File: config.mk
export PLATFORM = ihp-sg13g2
export DESIGN_NAME = vram_arbiter
export DESIGN_NICKNAME = d
export VERILOG_FILES = /design/src/rtl/vram_arbiter.sv
export SDC_FILE = /design/constraint.sdc
export NUM_CORES = 1
export LEC_CHECK = 0
export ABC_CLOCK_PERIOD_IN_PS = 1800
export BUFFER_PORTS_ARGS = -buffer_cell sg13g2_buf_2
export CAP_MARGIN = 30
export CORE_MARGIN = 17
export CORE_UTILIZATION = 55
export CTS_BUF_LIST = sg13g2_buf_2
export DETAILED_ROUTE_END_ITERATION = 16
export PLACE_DENSITY = 0.86
export SYNTH_ARGS = -nofsm -noshare
export SYNTH_HDL_FRONTEND = slang
export SYNTH_SLANG_ARGS = --single-unit
File: constraint.sdc
create_clock -name clock -period 1.8 [get_ports clock]
set_input_delay 0.09 -clock clock [delete_from_list [all_inputs] [get_ports clock]]
set_output_delay 0.09 -clock clock [all_outputs]
set_load 0.01 [all_outputs]
File: src/rtl/vram_arbiter.sv
// Arbitrates the single-port 1 KB video RAM between the Z80 bus and the character-fetch engine.
// Optional `VRAM_SNOW_EN: Model I "snow" mode. CPU always wins, no wait states, video gets the CPU byte.
module vram_arbiter #(
    parameter int ADDR_WIDTH = 10,
    parameter int DATA_WIDTH = 8
) (
    input  logic                  clock,
    input  logic                  reset_n,
    input  logic                  cpu_vram_cs_n,
    input  logic                  cpu_rd_n,
    input  logic                  cpu_wr_n,
    input  logic [ADDR_WIDTH-1:0] cpu_addr,
    input  logic [DATA_WIDTH-1:0] cpu_din,
    output logic [DATA_WIDTH-1:0] cpu_dout,
    output logic                  cpu_wait_n,
    input  logic                  vid_req,
    input  logic [ADDR_WIDTH-1:0] vid_addr,
    output logic [DATA_WIDTH-1:0] vid_data,
    output logic                  vid_ack,
    output logic                  vid_overrun,
    output logic [ADDR_WIDTH-1:0] vram_addr,
    output logic [DATA_WIDTH-1:0] vram_din,
    output logic                  vram_we,
    input  logic [DATA_WIDTH-1:0] vram_dout
);
    typedef enum logic [2:0] {
        S_IDLE, S_VID_ADDR, S_VID_DATA, S_CPU_ADDR, S_CPU_DATA
    } state_t;

    state_t                state_q, state_d;
    logic                  cpu_req;
    logic                  cpu_done_q, cpu_done_d;
    logic                  cpu_wr_q, cpu_wr_d;
    logic                  vid_pending_q, vid_pending_d;
    logic [ADDR_WIDTH-1:0] vid_lat_q, vid_lat_d;
    logic                  vid_overrun_q, vid_overrun_d;
    logic                  vid_ack_q, vid_ack_d;
    logic [DATA_WIDTH-1:0] vid_data_q, vid_data_d;
    logic [DATA_WIDTH-1:0] cpu_dout_q, cpu_dout_d;
    logic [ADDR_WIDTH-1:0] vram_addr_q, vram_addr_d;
    logic [DATA_WIDTH-1:0] vram_din_q, vram_din_d;
    logic                  vram_we_q, vram_we_d;
    logic                  snow_start;

    assign cpu_req = !cpu_vram_cs_n && (!cpu_rd_n || !cpu_wr_n);

    always_ff @(posedge clock) begin
        if (!reset_n) state_q <= S_IDLE;
        else          state_q <= state_d;
    end

    always_comb begin
        state_d = state_q;
        case (state_q)
            S_IDLE: begin
`ifdef VRAM_SNOW_EN
                if (cpu_req && !cpu_done_q)  state_d = S_CPU_ADDR;
                else if (vid_pending_q)      state_d = S_VID_ADDR;
`else
                // A vid_req arriving this cycle blocks the CPU so video wins same-cycle ties
                if (vid_pending_q)                          state_d = S_VID_ADDR;
                else if (!vid_req && cpu_req && !cpu_done_q) state_d = S_CPU_ADDR;
`endif
            end
            S_VID_ADDR: state_d = S_VID_DATA;
            S_VID_DATA: begin
                if (!vid_pending_q && !vid_req && cpu_req && !cpu_done_q) state_d = S_CPU_ADDR;
                else                                                      state_d = S_IDLE;
            end
            S_CPU_ADDR: state_d = S_CPU_DATA;
            S_CPU_DATA: state_d = S_IDLE;
            default:    state_d = S_IDLE;
        endcase
    end

`ifdef VRAM_SNOW_EN
    logic                  snow_a_q, snow_a_d;
    logic                  snow_d_q, snow_d_d;
    logic [DATA_WIDTH-1:0] snow_byte_q, snow_byte_d;

    assign cpu_wait_n = 1'b1;

    // A fetch that loses the RAM to the CPU shadows the normal ADDR/DATA timing and returns the bus byte
    always_comb begin
        snow_start  = vid_pending_q && (state_d != S_VID_ADDR) &&
                      (state_q == S_CPU_ADDR || state_q == S_CPU_DATA || state_d == S_CPU_ADDR);
        snow_a_d    = snow_start;
        snow_d_d    = snow_a_q;
        snow_byte_d = snow_byte_q;
        if (state_q == S_CPU_ADDR && cpu_wr_q)       snow_byte_d = vram_din_q;
        else if (state_q == S_CPU_DATA && !cpu_wr_q) snow_byte_d = vram_dout;
    end

    always_ff @(posedge clock) begin
        if (!reset_n) begin
            snow_a_q    <= 1'b0;
            snow_d_q    <= 1'b0;
            snow_byte_q <= '0;
        end else begin
            snow_a_q    <= snow_a_d;
            snow_d_q    <= snow_d_d;
            snow_byte_q <= snow_byte_d;
        end
    end
`else
    assign cpu_wait_n = !(cpu_req && !cpu_done_q);
    assign snow_start = 1'b0;
`endif

    always_comb begin
        vid_pending_d = vid_pending_q;
        if (state_d == S_VID_ADDR || snow_start) vid_pending_d = 1'b0;
        if (vid_req)                             vid_pending_d = 1'b1;
        vid_lat_d     = vid_req ? vid_addr : vid_lat_q;
        vid_overrun_d = vid_overrun_q || (vid_req && vid_pending_q);

        vram_addr_d = vram_addr_q;
        vram_din_d  = vram_din_q;
        vram_we_d   = 1'b0;
        cpu_wr_d    = cpu_wr_q;
        if (state_d == S_VID_ADDR) vram_addr_d = vid_lat_q;
        if (state_d == S_CPU_ADDR) begin
            vram_addr_d = cpu_addr;
            cpu_wr_d    = !cpu_wr_n;
            if (!cpu_wr_n) begin
                vram_din_d = cpu_din;
                vram_we_d  = 1'b1;
            end
        end

        vid_ack_d  = (state_q == S_VID_DATA);
        vid_data_d = (state_q == S_VID_DATA) ? vram_dout : vid_data_q;
`ifdef VRAM_SNOW_EN
        if (snow_d_q) begin
            vid_ack_d  = 1'b1;
            vid_data_d = snow_byte_d;
        end
`endif
        cpu_dout_d = (state_q == S_CPU_DATA && !cpu_wr_q) ? vram_dout : cpu_dout_q;

        // Done holds off a second access until the strobe drops
        if (!cpu_req)                   cpu_done_d = 1'b0;
        else if (state_q == S_CPU_DATA) cpu_done_d = 1'b1;
        else                            cpu_done_d = cpu_done_q;
    end

    always_ff @(posedge clock) begin
        if (!reset_n) begin
            cpu_done_q    <= 1'b0;
            cpu_wr_q      <= 1'b0;
            vid_pending_q <= 1'b0;
            vid_lat_q     <= '0;
            vid_overrun_q <= 1'b0;
            vid_ack_q     <= 1'b0;
            vid_data_q    <= '0;
            cpu_dout_q    <= {DATA_WIDTH{1'b1}};
            vram_addr_q   <= '0;
            vram_din_q    <= '0;
            vram_we_q     <= 1'b0;
        end else begin
            cpu_done_q    <= cpu_done_d;
            cpu_wr_q      <= cpu_wr_d;
            vid_pending_q <= vid_pending_d;
            vid_lat_q     <= vid_lat_d;
            vid_overrun_q <= vid_overrun_d;
            vid_ack_q     <= vid_ack_d;
            vid_data_q    <= vid_data_d;
            cpu_dout_q    <= cpu_dout_d;
            vram_addr_q   <= vram_addr_d;
            vram_din_q    <= vram_din_d;
            vram_we_q     <= vram_we_d;
        end
    end

    assign cpu_dout    = cpu_dout_q;
    assign vid_data    = vid_data_q;
    assign vid_ack     = vid_ack_q;
    assign vid_overrun = vid_overrun_q;
    assign vram_addr   = vram_addr_q;
    assign vram_din    = vram_din_q;
    assign vram_we     = vram_we_q;

endmodule
==> results.json, run 1 <==
{
  "status": "finished, final reports clean",
  "crit_type": "flop to flop",
  "finalSetupViolations": 0,
  "layout.nets": 447,
  "drv_slew": 0,
  "path_cells": "nor4_2 -> nand3_1 -> a21oi_2 -> buf_1 -> a21o_1",
  "cp.required_ns": 1.94,
  "seqPwrFrac": 0.750,
  "dpl_cell_area_um2": 5463,
  "grtUsageTotal": 0.08331,
  "grt_pass1_vias": 2179,
  "power_density_nw_per_um2": 363.2,
  "clock-sinks": 53,
  "crit_family": "simple AND/OR/NAND/NOR gates",
  "whs_endpoint": "vid_data[3]$_SDFFE_PN0P_",
  "reg2reg_from": "state_q[0]$_SDFF_PN0_",
  "synth_cells": 236,
  "layout_commonest_cell": "buf_2",
  "fin_skew_ns": 0.003608,
  "fin_setup_tns_ns": 0,
  "min_from": "vram_dout[3]",
  "drc": 0,
  "ioPinCount": 80,
  "hold_depth": 3,
  "grt-ovfl-total": 0,
  "ys_top_cells_by_area": "dfrbpq_1 (59%), nand2_1 (7.4%), a21oi_1 (6.4%)",
  "cp_num_buf_inv": 1,
  "start_kind": "flop",
  "synth_area_um2": 4427,
  "swShare": 0.1604,
  "initial_core_util": 0.5704,
  "syn_to_final_growth_pct": 34.47,
  "crit_fanout": 7,
  "finalHoldViolations": 0,
  "ys_seq_elements": 53,
  "rsz0062_at_grt": "false",
  "row_count": 23,
  "arrival_ns": 1.51,
  "grt_pass1_wl_um": 14200,
  "wl_per_cell_um": 22.75,
  "regToRegSetupSlack_ns": 0.43,
  "worstMarginPinSlew_ns": 0.3593,
  "ys_warn_count": 1,
  "pwr-share-comb": 0.096,
  "r2r-end": "vram_addr[6]$_SDFFE_PN0P_",
  "port_buffers": 79,
  "ant_nets": 0,
  "power.leakage_uw": 0.1561,
  "cts-root-buf": "buf_2",
  "dp_slack_ns": 0.4597,
  "max-cap-violations": 0,
  "layout_common_cells": "buf_2 (88), dfrbpq_1 (53), tiehi (53)",
  "ys_types": 22,
  "final_util": 0.7669,
  "vias": 2165,
  "antenna_found_initial": 0,
  "dieHeight_um": 123.7,
  "max_freq_ghz": 0.7313,
  "routed_wl_um": 9236,
  "ir_worst_vdd_mv": 2.864,
  "switchingPower_uw": 346.8,
  "first_pass_iters": 4,
  "taps": 0,
  "postCtsSetupBuffers": 0,
  "clk_pin_slew_worst_paths_ns": 0.07,
  "tritoncts": "built",
  "drtIter0Drc": 125,
  "grt_max_degree": 9,
  "clock_latency_ns": 0.25,
  "die_w_um": 123.7,
  "min_path_type": "input port to flop",
  "drv_fanout": 0,
  "slowest_delay_ns": 0.32,
  "synth.top_cell.area_share": 0.5865,
  "yosysTopAreaCell": "dfrbpq_1",
  "cts_buffers": 9,
  "final_cell_area_um2": 5953,
  "dp_hpwl_um": 7035,
  "yosysSeqAreaShare": 0.5865,
  "core_um2": 7762,
  "worst_slack_ns": 0.4326,
  "antenna_cells": 0,
  "pwr-share-clk": 0.154,
  "syn_area_per_cell_um2": 18.76,
  "postCtsResizedCells": 0,
  "cpMaxStageDelayCell": "nand3_1",
  "period_minus_slack_ns": 1.367,
  "dieArea_um2": 15310,
  "n_fill_cell": 306,
  "end_kind": "flop",
  "cts.path.max_buffers": 2,
  "finalCritPeriodShare": 0.7596,
  "h-tree-depth": 3,
  "rr_worst_depth": 5,
  "slew_headroom": 0.8567,
  "gp_congestion": 0.5276,
  "viasPerCell": 5.333,
  "ctsHoldBuffers": 17,
  "p_int_uw": 1815,
  "layout-drive-gt1-share": 0.2266
}
[metrics by stage]
stage               cells  total power, uW  hold slack [ns]
finish                406             2162          0.02644
global route          406             2233         0.003848
CTS                   399             2159        0.0001409
detailed placement    370             1824           0.2666
global placement      370             1818           0.2598
floorplan             288             1753           0.1958
[registers in the layout, indices dropped and copies added (netlist names)]
signal and count:
vid_lat_q 10, vram_addr 10, cpu_dout 8, vid_data 8, vram_din 8, state_q 3
cpu_done_q 1, cpu_wr_q 1, vid_ack 1, vid_overrun 1, vid_pending_q 1, vram_we 1
[power by group through the flow]
stage          logic [uW]  registers [uW]  clock network, uW
2_1_floorplan         100            1650                  0
3_3_place_gp          166            1650                  0
3_5_place_dp          171            1650                  0
4_1_cts               194            1620                345
5_1_grt               229            1620                385
6_report              207            1620                334
[synth_stat cells]
master / instances
inv_1: 6
a21o_1: 10
buf_8: 4
nand2_1: 45
a21oi_2: 1
nor2_1: 6
nor4_2: 2
a21oi_1: 31
nand3_1: 18
tiehi: 1
dfrbpq_1: 53
nand2b_1: 18
buf_1: 9
a22oi_1: 1
and2_1: 2
nor3_1: 2
nor2_2: 1
and4_1: 12
mux2_1: 10
and3_1: 1
buf_4: 2
nand3b_1: 1
[tightest hold or removal path: stages]
cell     delay [ns]
buf_2          0.06
nand3_1        0.04
a21oi_1        0.06
[worst max path at each step]
| stage | start | to | cells after the start | slack, ns |
|---|---|---|---|---|
| 3_3_place_gp | state_q[0]$_SDFF_PN0_ | vram_addr[3]$_SDFFE_PN0P_ | 5 | 0.54 |
| 4_1_cts | state_q[0]$_SDFF_PN0_ | vram_addr[6]$_SDFFE_PN0P_ | 5 | 0.44 |
| 6_report | state_q[0]$_SDFF_PN0_ | vram_addr[6]$_SDFFE_PN0P_ | 5 | 0.43 |
| 5_1_grt | state_q[0]$_SDFF_PN0_ | vram_addr[6]$_SDFFE_PN0P_ | 5 | 0.33 |
| 3_5_place_dp | state_q[0]$_SDFF_PN0_ | vram_addr[4]$_SDFFE_PN0P_ | 5 | 0.46 |
| 2_1_floorplan | state_q[0]$_SDFF_PN0_ | vram_addr[0]$_SDFFE_PN0P_ | 5 | 0.79 |
[area by class of cell]
type / instances / area [um^2] / share of cell area
tie: 53 / 384.7 / 0.06461
timing repair buffer: 121 / 1239 / 0.2082
sequential: 53 / 2596 / 0.4361
clock buffer: 9 / 81.65 / 0.01372
inverter: 6 / 32.66 / 0.005486
clock inverter: 3 / 16.33 / 0.002743
multi-input combinational: 161 / 1602 / 0.2691
[metal layers]
layer / wire, um / GRT usage / vias to the layer above
Metal5: 22 / 0 / -
Metal4: 391 / 0.001866 / 2
Metal3: 3564 / 0.1133 / 69
Metal2: 5257 / 0.2351 / 965
Metal1: - / - / 1129
[logic make-up (layout without fill, tap and decap cells)]
family / count (synthesis) / after routing / synth area share
buffers and inverters: 21 / 139 / 0.05000
AO/OA/AOI/OAI: 43 / 43 / 0.09794
other: 1 / 53 / 0.001639
AND/OR/NAND/NOR: 108 / 108 / 0.2230
flip-flops: 53 / 53 / 0.5865
multiplexers: 10 / 10 / 0.04098
(Power assumes the default switching activity.)
==> run 2, diff against run 1 <==
ABC_CLOCK_PERIOD_IN_PS = 1150   (was 1800)
CORE_UTILIZATION = 48   (was 55)
PLACE_DENSITY = 0.79   (was 0.86)
clock period = 1.15 ns   (was 1.8 ns; I/O delays follow)
==> run 2 against run 1 <==
Non-clock buffer count rose by 19; flip-flop and latch count did not move; worst hold slack improved by 0.044 ns; clock skew rose by 0.010 ns; sequential share of layout area fell by 1.6 points; total power rose by 58%; critical path depth rose by 1; utilization fell by 5.3 points; maximum frequency rose by 19%; highest routed layer is now Metal4.
==> results.json, run 2 (synthesized netlist as in run 1, its figures left out) <==
{
  "dieArea_um2": 16910,
  "h-tree-depth": 3,
  "slew_headroom": 0.9259,
  "viasPerCell": 5.071,
  "initial_core_util": 0.5109,
  "layout-drive-gt1-share": 0.2471,
  "cts.path.max_buffers": 2,
  "rr_worst_depth": 6,
  "wl_metal2_um": 5338,
  "wl_metal4_um": 107,
  "period_minus_slack_ns": 1.147,
  "ir_worst_vdd_mv": 4.819,
  "worstMarginPinSlew_ns": 0.1858,
  "wl_per_cell_um": 21.99,
  "finalSetupViolations": 0,
  "power_density_nw_per_um2": 554.0,
  "reg2reg_from": "state_q[0]$_SDFF_PN0_",
  "dieHeight_um": 130.0,
  "dp_slack_ns": 0.03741,
  "dp_hpwl_um": 7158,
  "layout_common_cells": "buf_2 (96), tiehi (53), dfrbpq_1 (52)",
  "clock-sinks": 53,
  "die_w_um": 130.0,
  "final_cell_count_no_fill": 425,
  "finalHoldViolations": 0,
  "layout_commonest_cell": "buf_2",
  "drv_fanout": 0,
  "whs_endpoint": "vid_pending_q$_SDFFE_PN0P_",
  "max-cap-violations": 0,
  "grt_pass1_vias": 2202,
  "fin_setup_tns_ns": 0,
  "r2r-end": "vram_addr[8]$_SDFFE_PN0P_",
  "first_pass_iters": 4,
  "rsz0062_at_grt": "true",
  "clk_pin_slew_worst_paths_ns": 0.08,
  "routed_wl_um": 9345,
  "min_path_type": "input port to flop",
  "start_kind": "flop",
  "worst_slack_ns": 0.003041,
  "power.leakage_uw": 0.1923,
  "port_buffers": 79,
  "regToRegSetupSlack_ns": 0.003,
  "grt_max_degree": 9,
  "placedCellCount": 383,
  "crit_type": "flop to flop",
  "syn_to_final_growth_pct": 39.71,
  "fin_hold_ws_ns": 0.07061,
  "final_util": 0.7138,
  "layout.nets": 466,
  "n_fill_cell": 406,
  "arrival_ns": 1.30,
  "end_kind": "flop",
  "finalCritPeriodShare": 0.9974,
  "drc": 0,
  "drtIter0Drc": 110,
  "vias": 2155,
  "ioPinCount": 80,
  "taps": 0,
  "cts-root-buf": "buf_2",
  "gp_congestion": 0.5260,
  "core_um2": 8666,
  "drv_slew": 0,
  "min_from": "vid_req",
  "fin_skew_ns": 0.01371,
  "crit_fanout": 7,
  "antenna_found_initial": 0,
  "tritoncts": "built",
  "antenna_cells": 0,
  "row_count": 24,
  "hold_depth": 4,
  "grtUsageTotal": 0.07545,
  "cts_buffers": 9,
  "grt_pass1_wl_um": 14300,
  "grt-ovfl-total": 0,
  "clock_latency_ns": 0.27,
  "dr_wl_metal3_um": 3900,
  "max_freq_ghz": 0.8719,
  "cp.required_ns": 1.30,
  "ant_nets": 0,
  "status": "finished, final reports clean"
}
==> run 2: changes by cell type in the layout (fill, tap and decap cells not counted) <==
cell	previous run	this run
buf_2	88	96
buf_1	18	23
buf_8	0	3
dlygate4sd3_1	24	27
and4_1	12	11
and4_2	0	1
dfrbpq_1	53	52
dfrbpq_2	0	1
==> run 2: final cells by class <==
class                      count  area [um^2]  area share
tie                           53        384.7     0.06219
clock buffer                   9        81.65     0.01320
timing repair buffer         140         1468      0.2373
sequential                    53         2598      0.4201
inverter                       6        32.66    0.005280
multi-input combinational    161         1604      0.2593
clock inverter                 3        16.33    0.002640
==> run 2: how the worst max path moves through the flow <==
stage | startpoint | to | slack [ns] | cells past startpoint
after floorplan | state_q[0]$_SDFF_PN0_ | vram_addr[0]$_SDFFE_PN0P_ | 0.14 | 5
after global placement | vid_pending_q$_SDFFE_PN0P_ | vram_din[4]$_SDFFE_PN0P_ | 0.10 | 6
after detailed placement | vid_pending_q$_SDFFE_PN0P_ | vram_addr[8]$_SDFFE_PN0P_ | 0.04 | 6
after CTS | vid_pending_q$_SDFFE_PN0P_ | vram_addr[8]$_SDFFE_PN0P_ | 0.005 | 6
after global routing | vid_pending_q$_SDFFE_PN0P_ | vram_addr[0]$_SDFFE_PN0P_ | -0.04 | 6
final | state_q[0]$_SDFF_PN0_ | vram_addr[8]$_SDFFE_PN0P_ | 0.003 | 6
==> run 2: where the power goes <==
group,switching (uW),internal (uW)
combinational,163,193
sequential,24.1,2510
clock,374,164
total,562,2870
==> run 2: routing by layer <==
layer	share of wire	up-vias	track usage
Metal2	0.57	956	0.1985
Metal1	-	1171	-
Metal3	0.42	28	0.1137
Metal4	0.011	0	0.0005507
Metal5	0	-	0
==> run 2: worst max-delay path, stage by stage (launching register included) <==
cell,delay (ns)
dfrbpq_1,0.20
nor4_2,0.15
buf_2,0.12
nand3_1,0.16
a21oi_2,0.18
buf_8,0.12
a21o_1,0.10
==> run 2: through the flow <==
step	power (uW)	cell area [um^2]
finish	3427	6185
global route	3539	6185
CTS	3428	6118
detailed placement	2868	5579
global placement	2862	5579
floorplan	2745	4805
==> run 2: repair_timing <==
item | 4_1_cts | 5_1_grt
hold endpoints to repair | 35 | 0
setup buffers | 0 | 4
setup endpoints to repair | 1 | 23
resized for setup | 0 | 12
gates cloned | 0 | 0
pin swaps | 1 | 4
hold buffers | 27 | 0
==> run 3, diff against run 2 <==
CORE_UTILIZATION = 47   (was 48)
CTS_BUF_LIST = unset   (was sg13g2_buf_2)
PLACE_DENSITY = 0.78   (was 0.79)
==> run 3 against run 2 <==
Routed wire length is 3.7% lower; combinational power is 5% lower; cell area is 1.4% lower.
==> results.json, run 3 (synthesized netlist as in run 1, its figures left out) <==
{
  "status": "finished, final reports clean",
  "clk_pin_slew_worst_paths_ns": 0.05,
  "power.leakage_uw": 0.2269,
  "grt_pass1_wl_um": 13850,
  "h-tree-depth": 3,
  "drtIter0Drc": 94,
  "fin_setup_tns_ns": 0,
  "first_pass_iters": 4,
  "viasPerCell": 4.890,
  "die_w_um": 131.1,
  "layout-drive-gt1-share": 0.2392,
  "drc": 0,
  "taps": 0,
  "grt_pass1_vias": 2167,
  "antenna_cells": 0,
  "arrival_ns": 1.22,
  "finalHoldViolations": 0,
  "period_minus_slack_ns": 1.112,
  "worstMarginPinSlew_ns": 0.1739,
  "initial_core_util": 0.4856,
  "ant_nets": 0,
  "clock-sinks": 53,
  "drv_fanout": 0,
  "crit_type": "flop to flop",
  "dieArea_um2": 17180,
  "power_density_nw_per_um2": 583.4,
  "end_kind": "flop",
  "row_count": 25,
  "grt_max_degree": 9,
  "grt-ovfl-total": 0,
  "finalSetupViolations": 0,
  "gp_congestion": 0.4880,
  "dieHeight_um": 131.1,
  "fin_skew_ns": 0.004897,
  "core_um2": 9117,
  "tritoncts": "built",
  "min_path_type": "input port to flop",
  "clock_latency_ns": 0.23,
  "layout_commonest_cell": "buf_2",
  "cts-root-buf": "buf_4",
  "n_fill_cell": 451,
  "ioPinCount": 80,
  "layout.nets": 459,
  "crit_fanout": 8,
  "max-cap-violations": 0,
  "grtUsageTotal": 0.07261,
  "cp.required_ns": 1.26,
  "port_buffers": 79,
  "vias": 2044,
  "final_util": 0.6691,
  "antenna_found_initial": 0,
  "cts.path.max_buffers": 2,
  "drv_slew": 0,
  "ir_worst_vdd_mv": 4.406,
  "finalCritPeriodShare": 0.9666,
  "routed_wl_um": 8995,
  "syn_to_final_growth_pct": 37.79,
  "start_kind": "flop",
  "slew_headroom": 0.9306,
  "max_freq_ghz": 0.8996,
  "wl_per_cell_um": 21.52,
  "cts_buffers": 9,
  "layout_common_cells": "buf_2 (82), tiehi (53), dfrbpq_1 (52)",
  "dp_hpwl_um": 7163
}
-- run 3: cell types whose count changed in the layout (fill, tap and decap cells not counted), sizes merged --
cell         change
dlygate4sd3      -7
-- run 3: final timing paths --
path | start | to | slack [ns] | cells after the start
worst max-delay path | state_q[0]$_SDFF_PN0_ | vram_addr[3]$_SDFFE_PN0P_ | 0.04 | 6
worst min-delay path | vram_dout[0] | vid_data[0]$_SDFFE_PN0P_ | 0.01 | 3
worst max register to register | state_q[0]$_SDFF_PN0_ | vram_addr[3]$_SDFFE_PN0P_ | 0.04 | 6
worst min register to register | cpu_done_q$_SDFFE_PN0P_ | cpu_done_q$_SDFFE_PN0P_ | 0.30 | 2
-- run 3: power breakdown --
group          internal (uW)  switching (uW)
Clock                    296             372
Sequential              2530            24.3
Combinational            178             159
-- run 3: critical path, cell delays in order (launching register included) --
cell and delay, ns:
dfrbpq_2 0.21, nor4_2 0.18, nand3_1 0.15, buf_4 0.12, a21oi_2 0.11, buf_8 0.11
a21o_1 0.11
-- run 3: metal layers --
metal / vias up / GRT usage / wire length [um]
Metal1: 1160 / - / -
Metal2: 848 / 0.2004 / 5246
Metal3: 36 / 0.1028 / 3601
Metal4: 0 / 0.0002746 / 146
Metal5: - / 0 / 0
-- run 3: per-stage QoR --
stage / cell area (um^2) / hold slack (ns) / std cells / power, uW / setup WS [ns]
6_report: 6100 / 0.009889 / 418 / 3559 / 0.03838
5_1_grt: 6100 / 0.002467 / 418 / 3688 / -0.01006
4_1_cts: 5978 / 0.0003685 / 408 / 3574 / 0.009925
3_5_place_dp: 5570 / 0.2315 / 380 / 2870 / 0.03372
3_3_place_gp: 5570 / 0.2270 / 380 / 2862 / 0.07357
2_1_floorplan: 4805 / 0.1633 / 288 / 2745 / 0.1377
-- run 3: cell type report --
type / instances / area, um^2 / area share
flip-flops and latches: 53 / 2598 / 0.4259
multi-input cells: 161 / 1602 / 0.2626
repair buffers: 133 / 1335 / 0.2189
tie cells: 53 / 384.7 / 0.06306
clock buffers: 9 / 130.6 / 0.02142
inverters: 6 / 32.66 / 0.005354
clock inverters: 3 / 16.33 / 0.002677
-- run 3: repair_timing --
| item | CTS | global route |
|---|---|---|
| setup buffers | 0 | 6 |
| gates resized for setup | 0 | 4 |
| endpoints found under the setup margin | 0 | 14 |
| hold endpoints to repair | 16 | 4 |
| hold buffers | 16 | 4 |
